===== src/rtl/fir_pkg.sv =====
// Shared widths, reset-coefficient rule and saturation helper for the FIR filter.
package fir_pkg;

    localparam int unsigned SAT_W           = 64;
    localparam int unsigned COEF_RST_OFFSET = 1;

    typedef struct packed {
        logic             ovf;
        logic [SAT_W-1:0] value;
    } sat_t;

    // Sum of TAPS full-width products cannot exceed this width.
    function automatic int unsigned acc_width(input int unsigned data_w,
                                              input int unsigned coef_w,
                                              input int unsigned taps);
        return data_w + coef_w + $clog2(taps);
    endfunction

    function automatic int unsigned coef_rst_val(input int unsigned k);
        return k + COEF_RST_OFFSET;
    endfunction

    // Clamp an unsigned value to out_w bits; out_w must be below SAT_W.
    function automatic sat_t sat_u(input logic [SAT_W-1:0] value,
                                   input int unsigned      out_w);
        sat_t             r;
        logic [SAT_W-1:0] max_v;
        max_v = (SAT_W'(1) << out_w) - SAT_W'(1);
        if (value > max_v) begin
            r.ovf   = 1'b1;
            r.value = max_v;
        end else begin
            r.ovf   = 1'b0;
            r.value = value;
        end
        return r;
    endfunction

endpackage


===== src/rtl/fir_coef_bank.sv =====
// Runtime-writable coefficient register file, reset to k+1, all entries read in parallel.
module fir_coef_bank
    import fir_pkg::*;
#(
    parameter int unsigned TAPS   = 3,
    parameter int unsigned COEF_W = 8,
    parameter int unsigned ADDR_W = 2
) (
    input  logic                   clk,
    input  logic                   rst,
    input  logic                   i_we,
    input  logic [ADDR_W-1:0]      i_addr,
    input  logic [COEF_W-1:0]      i_data,
    output logic [TAPS*COEF_W-1:0] o_coef_flat
);

    logic [COEF_W-1:0] r_coef [TAPS];

    // Writes to addresses beyond the last tap are dropped.
    always_ff @(posedge clk or posedge rst) begin
        if (rst) begin
            for (int k = 0; k < TAPS; k++) begin
                r_coef[k] <= COEF_W'(coef_rst_val(32'(k)));
            end
        end else if (i_we && (32'(i_addr) < TAPS)) begin
            r_coef[i_addr] <= i_data;
        end
    end

    for (genvar k = 0; k < TAPS; k++) begin : g_flat
        assign o_coef_flat[k*COEF_W +: COEF_W] = r_coef[k];
    end

endmodule


===== src/rtl/fir_filter_param.sv =====
// N-tap unsigned direct-form FIR: delay line, registered products, registered
// shift-and-saturate output with overflow flag and a synchronous flush.
module fir_filter_param
    import fir_pkg::*;
#(
    parameter int unsigned DATA_W = 8,
    parameter int unsigned COEF_W = 8,
    parameter int unsigned TAPS   = 3,
    parameter int unsigned OUT_W  = 8,
    parameter int unsigned SHIFT  = 0
) (
    input  logic                      clk,
    input  logic                      rst,
    input  logic                      in_valid,
    input  logic [DATA_W-1:0]         x,
    input  logic                      clear,
    input  logic                      coef_we,
    input  logic [$clog2(TAPS)-1:0]   coef_addr,
    input  logic [COEF_W-1:0]         coef_data,
    output logic                      out_valid,
    output logic [OUT_W-1:0]          y,
    output logic                      ovf
);

    localparam int unsigned ADDR_W = $clog2(TAPS);
    localparam int unsigned PROD_W = DATA_W + COEF_W;
    localparam int unsigned ACC_W  = acc_width(DATA_W, COEF_W, TAPS);

    logic [TAPS*COEF_W-1:0] w_coef_flat;
    logic [DATA_W-1:0]      r_d [TAPS];
    logic [PROD_W-1:0]      r_p [TAPS];
    logic                   r_v0;
    logic                   r_v1;
    logic [ACC_W-1:0]       w_acc;
    logic [ACC_W-1:0]       w_s;
    sat_t                   w_sat;
    logic                   w_sat_unused;

    fir_coef_bank #(
        .TAPS   (TAPS),
        .COEF_W (COEF_W),
        .ADDR_W (ADDR_W)
    ) u_coef_bank (
        .clk         (clk),
        .rst         (rst),
        .i_we        (coef_we),
        .i_addr      (coef_addr),
        .i_data      (coef_data),
        .o_coef_flat (w_coef_flat)
    );

    // Delay line shifts only on accepted samples; clear drops the sample in flight.
    always_ff @(posedge clk or posedge rst) begin
        if (rst) begin
            for (int k = 0; k < TAPS; k++) r_d[k] <= '0;
            r_v0 <= 1'b0;
        end else if (clear) begin
            for (int k = 0; k < TAPS; k++) r_d[k] <= '0;
            r_v0 <= 1'b0;
        end else begin
            r_v0 <= in_valid;
            if (in_valid) begin
                r_d[0] <= x;
                for (int k = 1; k < TAPS; k++) r_d[k] <= r_d[k-1];
            end
        end
    end

    // Stage 1: products use the coefficient value held before this edge.
    always_ff @(posedge clk or posedge rst) begin
        if (rst) begin
            for (int k = 0; k < TAPS; k++) r_p[k] <= '0;
            r_v1 <= 1'b0;
        end else if (clear) begin
            for (int k = 0; k < TAPS; k++) r_p[k] <= '0;
            r_v1 <= 1'b0;
        end else begin
            for (int k = 0; k < TAPS; k++) begin
                r_p[k] <= PROD_W'(w_coef_flat[k*COEF_W +: COEF_W]) * PROD_W'(r_d[k]);
            end
            r_v1 <= r_v0;
        end
    end

    always_comb begin
        w_acc = '0;
        for (int k = 0; k < TAPS; k++) begin
            w_acc = w_acc + ACC_W'(r_p[k]);
        end
    end

    assign w_s          = w_acc >> SHIFT;
    assign w_sat        = sat_u(SAT_W'(w_s), OUT_W);
    assign w_sat_unused = ^w_sat.value[SAT_W-1:OUT_W];

    // Stage 2: y/ovf only move on a valid result and hold otherwise.
    always_ff @(posedge clk or posedge rst) begin
        if (rst) begin
            out_valid <= 1'b0;
            y         <= '0;
            ovf       <= 1'b0;
        end else if (clear) begin
            out_valid <= 1'b0;
        end else begin
            out_valid <= r_v1;
            if (r_v1) begin
                y   <= OUT_W'(w_sat.value);
                ovf <= w_sat.ovf;
            end
        end
    end

endmodule


===== config.mk =====
export PLATFORM = asap7
export DESIGN_NAME = fir_filter_param
export DESIGN_NICKNAME = d
export VERILOG_FILES = /design/src/rtl/fir_pkg.sv /design/src/rtl/fir_coef_bank.sv /design/src/rtl/fir_filter_param.sv
export SDC_FILE = /design/constraint.sdc
export NUM_CORES = 1
export LEC_CHECK = 0
export ABC_AREA = 1
export BUFFER_PORTS_ARGS = -buffer_cell BUFx2_ASAP7_75t_R
export CELL_PAD_IN_SITES_DETAIL_PLACEMENT = 2
export CELL_PAD_IN_SITES_GLOBAL_PLACEMENT = 2
export CORE_UTILIZATION = 43
export CORNER = BC
export DETAILED_ROUTE_END_ITERATION = 8
export HOLD_SLACK_MARGIN = 8.0
export PLACE_DENSITY_LB_ADDON = 0.1
export SLEW_MARGIN = 20
export SYNTH_ARGS = -nofsm -noshare
export SYNTH_HDL_FRONTEND = slang
export SYNTH_SLANG_ARGS = --single-unit

===== constraint.sdc =====
# times in ps, capacitances in fF
create_clock -name clk -period 1140 [get_ports clk]
set_input_delay 57 -clock clk [delete_from_list [all_inputs] [get_ports clk]]
set_output_delay 57 -clock clk [all_outputs]
set_load 5 [all_outputs]

==> summary.md, run 1 <==
| Metric | Value |
|---|---|
| Sequential cell area | `40.9 um^2` |
| Final-layout setup total negative slack | `0 ps` |
| Logic gate share of total power | `0.465` |
| Avg Inst Size Synth | `0.121 um^2` |
| Mapped Cells | `1,364` |
| Total chip power | `0.442 mW` |
| Number of buffers inserted for hold repair after clock tree synthesis | `0` |
| Number of buffers between clock root and the deepest sink | `2` |
| Post-route fraction of the period consumed by the critical path | `0.449` |
| Slew at the pin closest to its max-slew limit | `202 ps` |
| Power Internal | `0.233 mW` |
| Detailed-routed wire length on M4 | `142 um` |
| Placeable core area | `380 um^2` |
| Top library cells by usage in the layout, fill and taps aside | `INVx1, NOR2x1, FAx1` |
| H-Tree Level Count | `3` |
| Global placement routability congestion | `0.549` |
| Post-synthesis instance area | `165 um^2` |
| Result of the run | `finished, final reports clean` |
| Standard-cell rows | `72` |
| Fraction of registers with async set/reset | `1.00` |
| Leading cell type in the layout, fill and taps excluded | `INVx1` |
| Area enclosed by the die boundary | `467 um^2` |
| All-Layer GR Usage | `0.0913` |
| Initial core utilization | `0.435` |
| Register bit total from synthesis | `108` |
| Proportion of netlist area held by the largest area contributor | `0.247` |
| Final #Nets | `1,599` |
| Top flip-flop cell by instance count after synthesis | `DFFASRHQNx1` |
| WP data required | `1179 ps` |
| Area added between synthesis and finish | `5.43%` |
| Post-Route Skew | `5.06 ps` |
| Setup-violating endpoint count in the final report | `0` |
| IR drop worst, VDD | `0.000789 V` |
| Die extent in y | `21.6 um` |
| Proportion of power drawn by the clock network | `0.183` |
| DRC violations left | `0` |
| Remaining Overflow, GRT | `0` |
| Cells after DPL | `1,584` |
| Number of fill cells in the layout | `2,588` |
| Critical path startpoint category | `flip-flop` |
| Post-CTS Repair Setup Buffers | `0` |
| Latest clock arrival within the worst-skew pair | `54 ps` |
| Util after Layout | `0.459` |
| Number of placed I/O pins | `33` |
| Maximum capacitance violations | `0` |
| Cell taking the most area after synthesis | `DFFASRHQNx1` |
| I/O Buffers | `32` |
| Upper clock frequency limit | `1.95 GHz` |
| Antenna violation net count after detailed routing | `0` |
| Switching Power | `0.209 mW` |
| Largest fanout on the critical path | `9` |
| Routed len/inst | `2.05 um` |
| Die extent in x | `21.6 um` |
| Total leakage power | `100 nW` |
| TritonCTS Buffers | `9` |
| Cell Area, Placed | `172 um^2` |
| Final critical-path required period | `512 ps` |
| DR vias | `10,100` |
| Root cell of the clock tree | `BUFx4` |
| Ratio of cells with drive above 1 in the final layout | `0.192` |
| Yosys warning count | `1` |
| First-pass GRT wire length | `5370 um` |
| Drt pass-1 iters | `3` |
| Detailed-route wire length | `3290 um` |
| Share of synthesized area occupied by flip-flops and latches | `0.247` |
| Pins Over Slew Limit | `0` |
| Endpoint kind of the worst setup timing path | `flip-flop` |
| Setup repair after global routing missed its margin | `false` |
| Distinct cell type count of the synthesized netlist | `37` |
| HPWL reported at the end of detailed placement | `2820 um` |
| Clk slew on worst S/H paths | `25 ps` |
| Clock sink count | `108` |
| Via density per instance | `6.29` |
| Data arrival time of the critical path | `551 ps` |
| Number of design-rule violations left by the first detailed-router iteration | `176` |
| M2 wire length | `1370 um` |
| Post-route insts no fill | `1,602` |
| Length of routed M3 wiring | `1750 um` |
| Pwr Density | `2530 nW/um^2` |
| Area taken by multi-input logic gates | `106 um^2` |
| Classification of the worst-slack hold path | `in2reg` |
| Cell types with the largest area share after synthesis | `DFFASRHQNx1, FAx1, NOR2x1, XOR2x2, INVx1` |
| Maximum number of pins on one net before global-route repair | `109` |
| Number of antenna cells inserted | `0` |
| Hold violation count in the final report | `0` |
| Vias in the first global route | `10,300` |
| Final design instance area without fill | `174 um^2` |
| Power share of the sequential group | `0.352` |
| Max-slew headroom at the worst pin | `0.367` |
| Type of the worst setup path | `reg2reg` |
| Clock tree from TritonCTS | `done` |
| Switch share | `0.473` |
| Number of resized instances in the post-cts repair step | `0` |
-- Yosys cell counts (5+ instances only) --
master and n:
INVx1 296, NOR2x1 282, FAx1 123, DFFASRHQNx1 108, XOR2x2 98, AND2x2 77, NAND2x1 64, AO21x1 55
BUFx2 55, AOI21x1 33, AND3x1 31, AO22x1 22, OAI21x1 21, OA21x2 16, XNOR2x2 13, AO32x1 9
NAND3x1 7, OR2x2 7, AOI22x1 5, NAND2x2 5
-- worst max-delay path: stages (launching register included) --
cell and delay (ps):
DFFASRHQNx1 78, NOR2x1 25, AND2x2 23, FAx1 47, XOR2x2 34, FAx1 50
FAx1 27, INVx1 13, FAx1 17, INVx1 18, FAx1 19, INVx1 17
NOR2x1 10, INVx1 9, AOI22x1 15, NAND2x1 11, AO21x1 22, NOR2x1 13
AOI22x1 11, NOR2x1 14, OAI21x1 9, AOI21x1 9
-- routing by layer --
layer  share of wire  up-vias  track usage
M5            0.0082        0       0.0125
M1                 -     3823            -
M2              0.42     5994        0.216
M7                 0        -            0
M6                 0        0            0
M3              0.53      249        0.198
M4             0.043       15       0.0152
-- power groups by stage --
stage               Combinational [mW]  Clock, mW  Sequential [mW]
floorplan                        0.213          0            0.131
global placement                 0.204          0            0.159
detailed placement               0.207          0            0.159
CTS                              0.207     0.0825            0.156
global route                     0.217     0.0869            0.157
finish                           0.205     0.0807            0.156
-- flip-flops by register name (all words and copies together), names as in the netlist --
register,flops
ovf,1
r_d,24
r_p,48
u_coef_bank.o_coef_flat,24
out_valid,1
y,8
r_v0,1
r_v1,1
-- cells by family after synthesis --
group | share of synthesized area
AO/OA/AOI/OAI | 0.111
XOR/XNOR | 0.112
adder cells (fa/ha/maj) | 0.153
buffers and inverters | 0.109
flip-flops | 0.247
other | 0.000264
AND/OR/NAND/NOR | 0.266
-- final timing paths --
| path | to | cells past startpoint | slack [ps] | from |
|---|---|---|---|---|
| hold / removal | r_d[19] | 2 | 13 | x[3] |
| max in group asynchronous | u_coef_bank.o_coef_flat[0] | 4 | 995 | rst |
| min in group asynchronous | y[1] | 3 | 18 | rst |
| hold reg to reg | r_v1 | 1 | 37 | r_v0 |
| setup reg to reg | r_p[15] | 21 | 628 | u_coef_bank.o_coef_flat[16] |
| setup / recovery | r_p[15] | 21 | 628 | u_coef_bank.o_coef_flat[16] |
-- metrics by stage --
stage                     setup WS [ps]  hold WS, ps
after CTS                           629         8.96
final                               628         12.8
after detailed placement            633         36.3
after global placement              642         36.1
after global routing                610         8.30
after floorplan                     687         35.7
-- final cells by class --
type / count / area share
tie: 108 / 0.0271
multi-input combinational: 894 / 0.610
clock inverter: 7 / 0.00794
inverter: 297 / 0.0747
tap: 144 / 0.0241
sequential: 108 / 0.235
clock buffer: 9 / 0.00527
timing repair buffer: 35 / 0.0165
(Power assumes the default switching activity.)
==> run 2: changes to the inputs <==
--- a/config.mk
+++ b/config.mk
@@ -9,7 +9,7 @@
 export BUFFER_PORTS_ARGS = -buffer_cell BUFx2_ASAP7_75t_R
 export CELL_PAD_IN_SITES_DETAIL_PLACEMENT = 2
 export CELL_PAD_IN_SITES_GLOBAL_PLACEMENT = 2
-export CORE_UTILIZATION = 43
+export CORE_UTILIZATION = 38
 export CORNER = BC
 export DETAILED_ROUTE_END_ITERATION = 8
 export HOLD_SLACK_MARGIN = 8.0
==> constraint.sdc (replaced) <==
# times in ps, capacitances in fF
create_clock -name clk -period 460 [get_ports clk]
set_input_delay 23 -clock clk [delete_from_list [all_inputs] [get_ports clk]]
set_output_delay 23 -clock clk [all_outputs]
set_load 5 [all_outputs]
==> run 2 against run 1 <==
  * Combinational power rose to 3.3 times the previous value
  * Critical endpoint is now r_p[29]
  * Critical path type unchanged
  * Worst hold slack got worse by 3.6 ps
  * Worst setup slack got worse by 630 ps
==> summary.md, run 2 (synthesized netlist as in run 1, its figures left out) <==
| Metric | Value |
|---|---|
| Largest register by flop count | `r_p` |
| WP data required | `502 ps` |
| WHS Path Cells | `4` |
| Flip-flop count of the largest register, all copies and words added | `48` |
| Logic gate share of total power | `0.557` |
| Area added between synthesis and finish | `19.7%` |
| Maximum number of pins on one net before global-route repair | `60` |
| Post-route insts no fill | `1,855` |
| Initial core utilization | `0.388` |
| Area enclosed by the die boundary | `523 um^2` |
| Pwr Density | `6180 nW/um^2` |
| Total leakage power | `126 nW` |
| DR vias | `11,300` |
| Die extent in y | `22.9 um` |
| Antenna violation net count after detailed routing | `0` |
| Ratio of cells with drive above 1 in the final layout | `0.322` |
| HPWL reported at the end of detailed placement | `3060 um` |
| Max-slew headroom at the worst pin | `0.490` |
| Result of the run | `finished, final reports clean` |
| Leading cell type in the layout, fill and taps excluded | `INVx1` |
| Total chip power | `1.22 mW` |
| Endpoint kind of the worst setup timing path | `flip-flop` |
| M4 track demand over resource | `0.0145` |
| Standard-cell rows | `76` |
| Clk slew on worst S/H paths | `27 ps` |
| Global-route track usage on M2 | `0.205` |
| Classification of the worst-slack hold path | `in2reg` |
| H-Tree Level Count | `3` |
| Number of design-rule violations left by the first detailed-router iteration | `251` |
| Switch share | `0.454` |
| Post-Route Skew | `5.33 ps` |
| Proportion of power drawn by the clock network | `0.170` |
| Post-route fraction of the period consumed by the critical path | `0.998` |
| Type of the worst setup path | `reg2reg` |
| Cells after DPL | `1,682` |
| Drt pass-1 iters | `3` |
| Data arrival time of the critical path | `501 ps` |
| Clock tree from TritonCTS | `done` |
| Placeable core area | `427 um^2` |
| WP buf/inv | `5` |
| Root cell of the clock tree | `BUFx4` |
| Largest fanout on the critical path | `3` |
| Worst-path cell with the longest stage delay | `DFFASRHQNx1` |
| Switching Power | `0.556 mW` |
| Pins Over Slew Limit | `0` |
| Vias in the first global route | `11,400` |
| Clock sink count | `108` |
| Top cell family by delay on the critical path | `adder cells` |
| Final critical-path required period | `459 ps` |
| Global placement routability congestion | `0.571` |
| Slew at the pin closest to its max-slew limit | `163 ps` |
| Top Usage Layer GRT | `M2` |
| Latest clock arrival within the worst-skew pair | `55 ps` |
| Critical path startpoint category | `flip-flop` |
| Crit path depth | `21` |
| All-Layer GR Usage | `0.0900` |
| Final #Nets | `1,844` |
| Power Internal | `0.669 mW` |
| Maximum capacitance violations | `0` |
| Setup repair after global routing missed its margin | `true` |
| M3 capacity usage during global routing | `0.202` |
| Cell depth of the worst flop-to-flop path | `21` |
| Util after Layout | `0.464` |
| Number of antenna cells inserted | `0` |
| Number of placed I/O pins | `33` |
| Routed len/inst | `2.09 um` |
| Setup-violating endpoint count in the final report | `0` |
| Upper clock frequency limit | `2.18 GHz` |
| Die extent in x | `22.9 um` |
| Dominant cell type by count on the critical path | `FAx1` |
| DRC violations left | `0` |
| IR drop worst, VDD | `0.00226 V` |
| Remaining Overflow, GRT | `0` |
| I/O Buffers | `32` |
| Power share of the sequential group | `0.273` |
| Via density per instance | `6.11` |
| Number of buffers between clock root and the deepest sink | `2` |
| Largest stage delay on the critical path | `56 ps` |
| TritonCTS Buffers | `9` |
| FF-to-FF setup slack | `1 ps` |
| Detailed-route wire length | `3870 um` |
| Final-layout setup total negative slack | `0 ps` |
| Series of cell instances along the critical path | `BUFx3 > NOR2x1 > XOR2x2 > AO32x1 > FAx1 > INVx1 > XOR2x2 > FAx1 > BUFx3 > FAx1 > INVx1 > FAx1 > NAND2x1 > AOI22x1 > NAND2x1 > AO21x1 > AOI21x1 > OAI21x1 > NOR2x1 > BUFx3 > NOR2x1` |
| First-pass GRT wire length | `5980 um` |
| Top library cells by usage in the layout, fill and taps aside | `INVx1, NOR2x1, BUFx3` |
| Hold violation count in the final report | `0` |
run 2: cell types whose count changed in the layout (fill, tap and decap cells not counted), moves of 5 or more:
| cell | change |
|---|---|
| BUFx2 | +61 |
| INVx1 | -5 |
| NOR2x2 | +16 |
| BUFx3 | +161 |
| INVx2 | +5 |
| BUFx6f | +23 |
| NOR2x1 | -16 |
run 2: layer usage:
layer / wire (um) / vias up
M1: - / 4311
M2: 1570 / 6698
M3: 2120 / 298
M4: 150 / 20
M5: 27 / 0
M6: 0 / 0
M7: 0 / -
run 2: layout make-up:
class                      count  area [um^2]
fill                        2926          229
multi-input combinational    894          107
sequential                   108         40.9
timing repair buffer         280         24.6
inverter                     297         13.1
tie                          108         4.72
tap                          152         4.43
clock inverter                 7         1.88
clock buffer                   9        0.919
run 2: worst register-to-register path: cells and delay by family, from the launching register on:
family                     cells  stage delay (ps)
AOI/OAI and AO/OA              5               85
xor gates and xnor gates       2               54
adders and majority gates      4              108
buffers and inverters          5               84
DFF                            1               56
and+or+nand+nor                5               60
run 2: what timing repair did:
action | 4_1_cts | 5_1_grt
hold buffers | 62 | 0
pin swaps | 21 | 75
gates resized for setup | 1 | 28
endpoints found under the setup margin | 11 | 13
setup buffers | 27 | 71
endpoints found under the hold margin | 66 | 0
run 2: worst paths after layout:
path	start	to
max reg2reg	r_d[12]	r_p[29]
max	r_d[12]	r_p[29]
min	clear	r_p[45]
max in group asynchronous	rst	r_p[43]
min reg2reg	r_v0	r_v1
min in group asynchronous	rst	r_d[0]
run 2: power by group through the flow:
| stage | clock (mW) | combinational [mW] | sequential [mW] |
|---|---|---|---|
| global route | 0.224 | 0.715 | 0.337 |
| detailed placement | 0 | 0.607 | 0.348 |
| finish | 0.209 | 0.682 | 0.334 |
| floorplan | 0 | 0.527 | 0.324 |
| CTS | 0.214 | 0.648 | 0.336 |
| global placement | 0 | 0.602 | 0.347 |
run 2: stage by stage:
stage,instance area [um^2],hold WS (ps),setup WS [ps]
finish,198,9.23,1.10
global route,198,9.69,-19.9
CTS,191,8.22,0.514
detailed placement,181,36.8,-16.7
global placement,181,36.5,-5.52
floorplan,170,24.9,7.20
==> run 3: changes to the inputs <==
--- a/config.mk
+++ b/config.mk
@@ -17,4 +17,6 @@
 export SLEW_MARGIN = 20
 export SYNTH_ARGS = -nofsm -noshare
 export SYNTH_HDL_FRONTEND = slang
+export SYNTH_HIERARCHICAL = 1
+export SYNTH_MINIMUM_KEEP_SIZE = 0
 export SYNTH_SLANG_ARGS = --single-unit
==> run 3 against run 2 <==
  * Via count increased by 2.4%
  * Global-route usage increased by 0.19 points
  * Register-to-register slack improved by 7 ps
  * Power decreased by 8.3%
  * Clock-buffer cell count unchanged
  * Sequential cell count unchanged
  * Critical path depth decreased by 1
  * Worst setup slack improved by 7.2 ps
  * Worst hold slack improved by 3.2 ps
  * Utilization decreased by 2.1 points
  * Synthesized cell count increased by 4.7%
  * Clock skew increased by 0.96 ps
  * Critical path type unchanged
  * Critical endpoint is now r_p[45]
  * Largest power group unchanged
  * Highest routed layer unchanged
==> summary.md, run 3 <==
| Metric | Value |
|---|---|
| Die extent in y | `23.3 um` |
| Total leakage power | `122 nW` |
| Switching Power | `0.535 mW` |
| Drt pass-1 iters | `3` |
| Maximum capacitance violations | `0` |
| Proportion of netlist area held by the largest area contributor | `0.238` |
| IR drop worst, VDD | `0.00352 V` |
| HPWL reported at the end of detailed placement | `3250 um` |
| Worst reg2reg path startpoint | `u_coef_bank/o_coef_flat[2]` |
| Post-synthesis instance area | `172 um^2` |
| Mapped Cells | `1,428` |
| Die extent in x | `23.3 um` |
| Clock sink count | `108` |
| All-Layer GR Usage | `0.0918` |
| Logic gate share of total power | `0.532` |
| Initial core utilization | `0.385` |
| Result of the run | `finished, final reports clean` |
| Type of the worst setup path | `reg2reg` |
| WHS Path Cells | `5` |
| Slew at the pin closest to its max-slew limit | `173 ps` |
| Number of design-rule violations left by the first detailed-router iteration | `201` |
| Max-slew headroom at the worst pin | `0.461` |
| Clk slew on worst S/H paths | `28 ps` |
| Share of synthesized area occupied by flip-flops and latches | `0.238` |
| Final #Nets | `1,872` |
| Hold violation count in the final report | `0` |
| Fraction of registers with async set/reset | `1.00` |
| Top library cells by usage in the layout, fill and taps aside | `INVx1, NOR2x1, FAx1` |
| FF-to-FF setup slack | `8 ps` |
| Clock tree from TritonCTS | `done` |
| Cell depth of the worst flop-to-flop path | `20` |
| Data arrival time of the critical path | `493 ps` |
| Number of fill cells in the layout | `3,065` |
| Classification of the worst-slack hold path | `in2reg` |
| Cell Area, Placed | `187 um^2` |
| Sequential cell area | `40.9 um^2` |
| Largest register by flop count | `r_p` |
| Global placement routability congestion | `0.558` |
| Proportion of power drawn by the clock network | `0.193` |
| Min-Delay Startpoint | `x[7]` |
| Cells after DPL | `1,760` |
| WP data required | `502 ps` |
| Area added between synthesis and finish | `15.2%` |
| Area enclosed by the die boundary | `542 um^2` |
| Cell taking the most area after synthesis | `DFFASRHQNx1` |
| Latest clock arrival within the worst-skew pair | `57 ps` |
| Switch share | `0.477` |
| Ratio of cells with drive above 1 in the final layout | `0.284` |
| Reg2reg end | `r_p[45]` |
| I/O Buffers | `32` |
| TritonCTS Buffers | `9` |
| Total chip power | `1.12 mW` |
| Flip-flop count of the largest register, all copies and words added | `48` |
| First-pass GRT wire length | `6240 um` |
| Setup repair after global routing missed its margin | `true` |
| Number of buffers between clock root and the deepest sink | `2` |
| Final critical-path required period | `452 ps` |
| Post-route fraction of the period consumed by the critical path | `0.982` |
| Antenna violation net count after detailed routing | `0` |
| Top cells by instance count after synthesis | `INVx1, NOR2x1, FAx1` |
| Vias in the first global route | `11,500` |
| Leading cell type in the layout, fill and taps excluded | `INVx1` |
| Setup-violating endpoint count in the final report | `0` |
| Via density per instance | `6.15` |
| Most frequent cell after synthesis | `INVx1` |
| Post-Route Skew | `6.28 ps` |
| Final design instance area without fill | `198 um^2` |
| Post-route insts no fill | `1,886` |
| DR vias | `11,600` |
| Routed len/inst | `2.08 um` |
| Distinct cell type count of the synthesized netlist | `41` |
| H-Tree Level Count | `3` |
| Placeable core area | `447 um^2` |
| Register bit total from synthesis | `108` |
| Pins Over Slew Limit | `0` |
| Critical path startpoint category | `flip-flop` |
| Power share of the sequential group | `0.276` |
| Pwr Density | `5670 nW/um^2` |
| DRC violations left | `0` |
| Number of placed I/O pins | `33` |
| Number of antenna cells inserted | `0` |
| Detailed-route wire length | `3920 um` |
| Top flip-flop cell by instance count after synthesis | `DFFASRHQNx1` |
| Endpoint of the worst hold-timing path | `r_d[23]` |
| Area taken by multi-input logic gates | `112 um^2` |
| Standard-cell rows | `78` |
| Maximum number of pins on one net before global-route repair | `48` |
| Remaining Overflow, GRT | `0` |
| Largest fanout on the critical path | `4` |
| Util after Layout | `0.443` |
| Upper clock frequency limit | `2.21 GHz` |
| Cell types with the largest area share after synthesis | `DFFASRHQNx1, FAx1, NOR2x1, INVx1, XOR2x2` |
| Endpoint kind of the worst setup timing path | `flip-flop` |
| Root cell of the clock tree | `BUFx4` |
| Yosys warning count | `33` |
| Avg Inst Size Synth | `0.120 um^2` |
| Power Internal | `0.587 mW` |
-- run 3: cell types whose count changed in the layout (fill, tap and decap cells not counted), moves of 13 or more --
cell     delta
AND2x2     -13
AO21x1     -27
BUFx3      -51
BUFx6f     -18
INVx1      +37
INVx2      +14
NAND2x1    +27
NOR2x2     -15
OA21x2     +19
OAI21x1    +53
XOR2x2     -17
-- run 3: logic make-up (layout without fill, tap and decap cells) --
| family | count (synthesis) | count (layout) | share of synthesized area |
|---|---|---|---|
| flip-flops | 108 | 108 | 0.238 |
| adder cells (fa/ha/maj) | 126 | 126 | 0.149 |
| XOR/XNOR | 106 | 106 | 0.0998 |
| AND/OR/NAND/NOR | 487 | 487 | 0.263 |
| buffers and inverters | 391 | 587 | 0.114 |
| other | 2 | 108 | 0.000509 |
| AO/OA/AOI/OAI | 208 | 208 | 0.136 |
-- run 3: repair_timing --
action | CTS | global route
setup endpoints to repair | 6 | 10
pin swaps | 4 | 59
endpoints found under the hold margin | 99 | 0
gates resized for setup | 2 | 19
hold buffers | 72 | 0
setup buffers | 6 | 32
-- run 3: worst max-delay path: stages (launching register included) --
cell and delay [ps]:
DFFASRHQNx1 47, INVx2 11, INVx3 9, NOR2x1 9, XOR2x2 27, XOR2x2 26
FAx1 36, INVx1 16, FAx1 36, INVx1 16, FAx1 43, OR2x2 29
NAND2x2 12, OA21x2 18, NAND2x1 8, AND2x2 18, OAI21x1 15, NOR2x1 13
AO21x1 18, XOR2x2 19, NOR2x1 7
-- run 3: worst max path at each step --
stage	slack [ps]	cells past startpoint	start	end
after detailed placement	-1	23	u_coef_bank/o_coef_flat[18]	r_p[14]
after floorplan	8	21	u_coef_bank/o_coef_flat[21]	r_p[14]
final	8	20	u_coef_bank/o_coef_flat[2]	r_p[45]
after CTS	1	18	r_d[20]	r_p[47]
after global routing	-13	21	u_coef_bank/o_coef_flat[9]	r_p[30]
after global placement	3	20	r_d[3]	r_p[14]
-- run 3: layer usage --
layer / vias to the layer above / wire length (um) / global-route usage / share of wire
M1: 4428 / - / - / -
M2: 6858 / 1680 / 0.220 / 0.43
M3: 286 / 2030 / 0.194 / 0.52
M4: 32 / 153 / 0.0154 / 0.039
M5: 0 / 56 / 0.0158 / 0.014
M6: 0 / 0 / 0 / 0
M7: - / 0 / 0 / 0
-- run 3: area by class of cell --
class / instances / area share
Clock inverter: 7 / 0.00751
Multi-Input combinational cell: 927 / 0.563
Inverter: 351 / 0.0798
Timing Repair Buffer: 220 / 0.0913
Sequential cell: 108 / 0.207
Tap cell: 156 / 0.0230
Tie cell: 108 / 0.0238
Clock buffer: 9 / 0.00464
-- run 3: power groups by stage --
stage	Combinational (mW)	Sequential, mW	Clock, mW
after CTS	0.588	0.309	0.222
after global placement	0.568	0.317	0
after floorplan	0.468	0.313	0
after detailed placement	0.573	0.318	0
after global routing	0.630	0.311	0.232
final	0.597	0.309	0.217
-- run 3: through the flow --
| stage | setup WS [ps] | setup TNS [ps] | hold slack [ps] |
|---|---|---|---|
| finish | 8.31 | 0 | 12.4 |
| global route | -12.7 | -44.2 | 10.6 |
| CTS | 1.07 | 0 | 8.34 |
| detailed placement | -1.00 | -1.97 | 33.6 |
| global placement | 3.45 | 0 | 33.3 |
| floorplan | 8.14 | 0 | 24.9 |
